**config.mk**
```make
export PLATFORM = ihp-sg13g2
export DESIGN_NAME = wb_port_arbiter
export DESIGN_NICKNAME = d
export VERILOG_FILES = /design/src/rtl/wb_port_arbiter.sv
export SDC_FILE = /design/constraint.sdc
export NUM_CORES = 1
export LEC_CHECK = 0
export BUFFER_PORTS_ARGS = -buffer_cell sg13g2_buf_2
export CORE_ASPECT_RATIO = 0.5
export CORE_UTILIZATION = 59
export DETAILED_ROUTE_END_ITERATION = 7
export GPL_TIMING_DRIVEN = 1
export HOLD_SLACK_MARGIN = 0.12
export PLACE_DENSITY = 0.92
export RECOVER_POWER = 50
export SLEW_MARGIN = 20
export SYNTH_ARGS = -nofsm -noshare
export SYNTH_HDL_FRONTEND = slang
export SYNTH_SLANG_ARGS = --single-unit
```
**constraint.sdc**
```tcl
create_clock -name clk_i -period 1.8 [get_ports clk_i]
set_input_delay 0.27 -clock clk_i [delete_from_list [all_inputs] [get_ports clk_i]]
set_output_delay 0.27 -clock clk_i [all_outputs]
set_load 0.005 [all_outputs]
```
**src/rtl/wb_port_arbiter.sv**
```systemverilog
// Register-file write-port arbiter: pipeline writeback versus a 2-deep buffered MDU result stream.
// Writes are combinational from state; an MDU result writes >=1 cycle after acceptance and wins after STARVE_LIMIT losses.
module wb_port_arbiter #(
  parameter int unsigned STARVE_LIMIT = 4
) (
  input  logic        clk_i,
  input  logic        reset_i,
  input  logic        pipe_valid_i,
  input  logic        pipe_wen_i,
  input  logic [4:0]  pipe_dst_i,
  input  logic [63:0] pipe_data_i,
  input  logic        mdu_valid_i,
  input  logic [4:0]  mdu_dst_i,
  input  logic [63:0] mdu_data_i,
  output logic        mdu_ready_o,
  output logic        pipe_stall_o,
  output logic        rf_wen_o,
  output logic [4:0]  rf_waddr_o,
  output logic [63:0] rf_wdata_o,
  output logic [1:0]  buf_count_o
);

  localparam int unsigned SW = (STARVE_LIMIT < 8) ? 3 : $clog2(STARVE_LIMIT + 1);
  localparam logic [SW-1:0] LIMIT = SW'(STARVE_LIMIT);

  typedef struct packed {
    logic [4:0]  dst;
    logic [63:0] data;
  } mdu_ent_t;

  mdu_ent_t      mem_q [2];
  logic [1:0]    count_q, count_d;
  logic          wr_ptr_q, wr_ptr_d;
  logic          rd_ptr_q, rd_ptr_d;
  logic [SW-1:0] starve_q, starve_d;

  logic     preq;
  logic     mgnt;
  logic     mdu_ready;
  logic     push;
  mdu_ent_t head;

  always_comb begin
    preq      = pipe_valid_i & pipe_wen_i & (pipe_dst_i != 5'd0);
    head      = mem_q[rd_ptr_q];
    // A full buffer always drains, so a push at count 2 is always paired with a pop.
    mgnt      = ~reset_i & (count_q != 2'd0) &
                (~preq | (count_q == 2'd2) | (starve_q == LIMIT));
    mdu_ready = reset_i | (count_q != 2'd2) | mgnt;
    push      = ~reset_i & mdu_valid_i & mdu_ready & (mdu_dst_i != 5'd0);
  end

  always_comb begin
    rf_wen_o     = 1'b0;
    rf_waddr_o   = 5'd0;
    rf_wdata_o   = 64'd0;
    pipe_stall_o = 1'b0;
    if (mgnt) begin
      rf_wen_o     = 1'b1;
      rf_waddr_o   = head.dst;
      rf_wdata_o   = head.data;
      pipe_stall_o = preq;
    end else if (preq && !reset_i) begin
      rf_wen_o   = 1'b1;
      rf_waddr_o = pipe_dst_i;
      rf_wdata_o = pipe_data_i;
    end
  end

  assign mdu_ready_o = mdu_ready;
  assign buf_count_o = reset_i ? 2'd0 : count_q;

  always_comb begin
    count_d  = count_q;
    wr_ptr_d = push ? ~wr_ptr_q : wr_ptr_q;
    rd_ptr_d = mgnt ? ~rd_ptr_q : rd_ptr_q;
    starve_d = starve_q;
    case ({push, mgnt})
      2'b10:   count_d = count_q + 2'd1;
      2'b01:   count_d = count_q - 2'd1;
      default: count_d = count_q;
    endcase
    if (mgnt || count_q == 2'd0) begin
      starve_d = '0;
    end else if (starve_q != LIMIT) begin
      starve_d = starve_q + SW'(1);
    end
  end

  always_ff @(posedge clk_i) begin
    if (reset_i) begin
      count_q  <= 2'd0;
      wr_ptr_q <= 1'b0;
      rd_ptr_q <= 1'b0;
      starve_q <= '0;
    end else begin
      count_q  <= count_d;
      wr_ptr_q <= wr_ptr_d;
      rd_ptr_q <= rd_ptr_d;
      starve_q <= starve_d;
    end
  end

  // Storage needs no reset: occupancy is tracked by count_q alone.
  always_ff @(posedge clk_i) begin
    if (push) begin
      mem_q[wr_ptr_q] <= {mdu_dst_i, mdu_data_i};
    end
  end

endmodule

```
Word-level counts from Yosys, hierarchy flattened. Memories as Yosys holds them, arrays and structs flattened. A register that Yosys moved wholly into a read port is not among the register bits. Cells that the tools add are included.

Bitwise operators: 15. Multiplexer cells: 13. Reduce and logical (&&, ||, !) cells: 9. Add/subtract/negate cells: 3. Eq/ne operators: 6.

Operator list (number): 64-bit two-way mux (2); 5-bit two-way mux (2); 5-bit nonzero test (2); 1-bit bitwise AND (7); 1-bit two-way mux (7); 2-bit == test (second input constant) (2); 1-bit inverter (4); 1-bit OR (4); 2-bit one-hot mux with 2 select lines (1); 2-bit nonzero test (2); 3-bit by 1-bit adder with 3-bit output (second input constant) (1); 3-bit == test (second input constant) (1); 3-bit inequality test (second input constant) (1); 2-bit by 1-bit adder with 2-bit output (second input constant) (1); 2-bit by 1-bit == test with 1-bit output (second input constant) (1); 2-bit logical NOT (1); 2-bit two-way mux (1); 2-bit inequality test (second input constant) (1); 2-bit OR reduction (1); 2-bit by 1-bit subtractor with 2-bit output (second input constant) (1); 1-bit logical AND (1); 1-bit logical NOT (1); 1-bit logical OR (1).

Input bits: 143. Output and inout bits: 74. Flip-flop bits (word level): 7. Memory bits (writable): 138. Memories: 1.

Memory list: mem_q (depth 2, bits a word 69, rd ports 1, clocked after memory_dff 1, wr ports 1, RTL line 31) `mdu_ent_t mem_q [2];`.

Logic depth before layout (Yosys ltp).
Word-level depth: 11. Mapped depth: 8.

Least setup slack after synthesis. No wires, ideal clock.

Path type: input to output. Start: input pipe_dst_i[3]. End: output rf_wdata_o[18]. Setup slack: 0.568 ns. Required time: 1.530 ns. Stages: 7. Arrival time: 0.962 ns. Cell sequence: nor4_2 a221oi_1 buf_1 buf_4 buf_4 nand3b_1 o21ai_1.

Longest elaborated chain between the ends: 7. Elaborated cells between the ends (all ways): 9. Those cells by class: 2 x mux; 5 x bitwise; 2 x reduce/logical.

Ends and longest elaborated chain: start: declaration (RTL line 10) `input logic [4:0] pipe_dst_i,`; 5-bit nonzero test (*) (RTL line 44) `preq = pipe_valid_i & pipe_wen_i & (pipe_dst_i != 5'd0);`; 1-bit bitwise AND (*) (RTL line 44); 1-bit inverter (RTL line 48) `(~preq | (count_q == 2'd2) | (starve_q == LIMIT));`; 1-bit OR (2 in series) (RTL line 48); 1-bit bitwise AND (RTL line 47) `mgnt = ~reset_i & (count_q != 2'd0) &`; 64-bit two-way mux (*) (RTL line 58) `if (mgnt) begin`; end: declaration (RTL line 19) `output logic [63:0] rf_wdata_o,`.

Mark *: on every way between the ends. The rest lies on a longest branch, timed or not.

Worst setup path after layout.
Start: register count_q[0]. End: output rf_wdata_o[48].

Longest elaborated chain between the ends: 5. Elaborated cells between the ends (all ways): 7. Those cells by class: 1 x eq/ne; 1 x mux; 4 x bitwise; 1 x reduce/logical.

Ends and longest elaborated chain: start: declaration (RTL line 32) `logic [1:0] count_q, count_d;`; start signal: assignment (RTL line 97) `count_q <= count_d;`; 2-bit == test (RTL line 48); 1-bit OR (2 in series) (RTL line 48); 1-bit bitwise AND (*) (RTL line 47); 64-bit two-way mux (*) (RTL line 58).

Marked as above.

==> results.cfg <==
[route]
wirelength_um = 34840
dr.pass1.iters = 5
drt_iter0_markers = 507
vias = 6953
wl_metal3_um = 12290
wl_metal2_um = 20650
metal4_wirelength_um = 1878
remaining_drc_errors = 0
drt-vias-per-instance = 5.833
wl_per_cell_um = 29.22
ant_nets = 0

[place]
place_hpwl_um = 24500
globalplace.congestion = 0.5624
pre_cts_ws_ns = 0.1126
port_buffers = 215

[timing]
tns_ns = 0
rsz0062_at_grt = yes
final.min_clock_period_ns = 1.758
fin_ws_ns = 0.04203
drv_slew = 0
hold_violations = 0
maxSlewHeadroom = 0.8988
setup_viol = 0
worst_slew_pin_slew_ns = 0.2537
fin_skew_ns = 0.003351
fmax_ghz = 0.5688
period_share = 0.9766
drv_fanout = 1

[flow_run]
drv_cap = 0

[critical_path]
reg2reg_depth = 5
startpoint_type = register
cp.arrival_ns = 1.49
path_max_fanout = 8
cp.required_ns = 1.53
critPathKind = reg2out
cp-end-kind = primary output

[yosys]
netlist_top_cells_count = 197 x mux2_1, 146 x dfrbpq_1, 72 x o21ai_1, 71 x nand2b_1, 69 x nand3b_1
yosysTopAreaCell = dfrbpq_1
yosysMostFrequentCell = mux2_1
yosysWarnings = 1
synth_top_area_share = 0.4971
avgSynthCellArea_um2 = 21.54
synth_cell_types = 29
synthCells = 668
syn_area_um2 = 14390
yosys-top-cells-area = dfrbpq_1 50%, mux2_1 25%, nand3b_1 6.1%
ys.flop_type = dfrbpq_1
yosysSeqAreaShare = 0.4971
synth_seq_cells = 146

[clock_network]
cts.sink_count = 146
h-tree-depth = 5
cts_tree = built
clkTransAtPathRegs_ns = 0.03
clock_latency_ns = 0.36
cts_root_buf = buf_8
clockBufferDepth = 3
cts_buffers = 49

[layout]
antenna_cells = 0
drive_gt1_frac = 0.2727
nets = 1323
syn2layout_area_growth_pct = 40.30

[floorplanning]
core_area_um2 = 23320
fp.dieArea_um2 = 37210
nWellTaps = 0
die_x_um = 255.8
pin_count = 217
rows = 28
die_h_um = 145.4
initial_core_util = 0.6170

[grt]
grt_pass1_vias = 7028
grt_max_degree = 17
globalRouteOverflowTotal = 0
track_usage = 0.1209
grt_pass1_wl_um = 52640
antenna_found_initial = 0

[pwr]
leakagePower_nw = 408.9
vdd_drop_max_v = 0.009112
power.density_nw_per_um2 = 552.4

[min_path]
min_path_cells = 2
hold_class = in2reg

[run_status]
violations = max-fanout violations
status = complete, but fails checks
-- routing by layer --
layer	vias to the layer above	part of all wire	global-route usage
Metal4	2	0.054	0.003741
Metal2	3265	0.59	0.3451
Metal5	-	0.00066	0
Metal1	3380	-	-
Metal3	306	0.35	0.1561
-- cells in the final DEF (no fill, tap or decap), types with 2 or more instances in the layout --
master and n:
tiehi 147, buf_1 51, nand3b_1 69, dfrbpq_1 143
dlygate4sd3_1 68, buf_4 14, inv_1 20, nand3_1 2
buf_16 16, buf_8 42, a21oi_1 7, a21o_1 2
or3_1 2, nor2_1 6, mux2_2 11, o21ai_1 72
nor4_1 2, nand2b_1 71, buf_2 233, mux2_1 197
nor2_2 3, nand2_1 3, dfrbpq_2 3, xnor2_1 2
-- path summary, 6_finish.rpt --
path / endpoint / from / slack, ns
max: rf_wdata_o[48] / count_q[0]$_SDFFE_PP0P_ / 0.04
min: wr_ptr_q$_SDFFE_PP0P_ / reset_i / 0.13
max reg2reg: mem_q[1][40]$_DFFE_PP_ / wr_ptr_q$_SDFFE_PP0P_ / 0.50
min reg2reg: starve_q[0]$_SDFFE_PP0P_ / starve_q[0]$_SDFFE_PP0P_ / 0.30
-- state kept, by name (all words and copies together) (netlist names), named ones only --
name,flops
count_q,2
mem_q,138
rd_ptr_q,1
starve_q,3
wr_ptr_q,1
-- power by group --
| part | internal, mW | total (mW) | switching [mW] |
|---|---|---|---|
| Clock | 2.65 | 3.83 | 1.18 |
| Combinational | 0.995 | 1.57 | 0.572 |
| Sequential | 5.45 | 5.75 | 0.307 |
| Total | 9.10 | 11.2 | 2.06 |
-- what timing repair did --
action	in CTS	in global routing
hold endpoints to repair	124	1
pin swaps	2	3
gates resized for setup	16	18
setup buffers	3	4
hold buffers	67	1
cloned	0	0
endpoints found under the setup margin	69	56
-- cell type report --
type | count | area, µm²
Clock buffer | 49 | 1504
Clock inverter | 14 | 76.20
Fill cell | 678 | 3132
Inverter | 6 | 32.66
Multi-Input combinational cell | 455 | 6340
Sequential cell | 146 | 7158
Tie cell | 147 | 1067
Timing Repair Buffer | 375 | 4010
-- worst max-delay path: stages (launching register included) --
cell and delay, ns:
dfrbpq_1 0.23, nor2_2 0.10, nor2_2 0.09, buf_4 0.14, buf_4 0.13, buf_4 0.12, nand3b_1 0.13, o21ai_1 0.07
buf_2 0.11
-- cells by family after synthesis --
kind of cell	after synthesis	synth area share
buffers and inverters	66	0.06141
and+or+nand+nor	162	0.1216
AOI/OAI and AO/OA	82	0.05271
DFF	146	0.4971
muxes	208	0.2637
other	1	0.0005044
xor gates and xnor gates	3	0.003026
-- per-stage QoR --
step	total power [mW]	area (µm²)	hold slack (ns)	utilization	instances
2_1_floorplan	6.699	15450	0.2686	-	814
3_3_place_gp	7.066	17310	0.2809	0.7425	1054
3_5_place_dp	7.168	17310	0.2843	0.7425	1054
4_1_cts	11.11	20080	0.1217	0.8613	1187
5_1_grt	11.53	20190	0.1173	0.8657	1192
6_report	11.15	20190	0.1334	0.8657	1192
No activity file was read; power rests on OpenSTA's default activity.
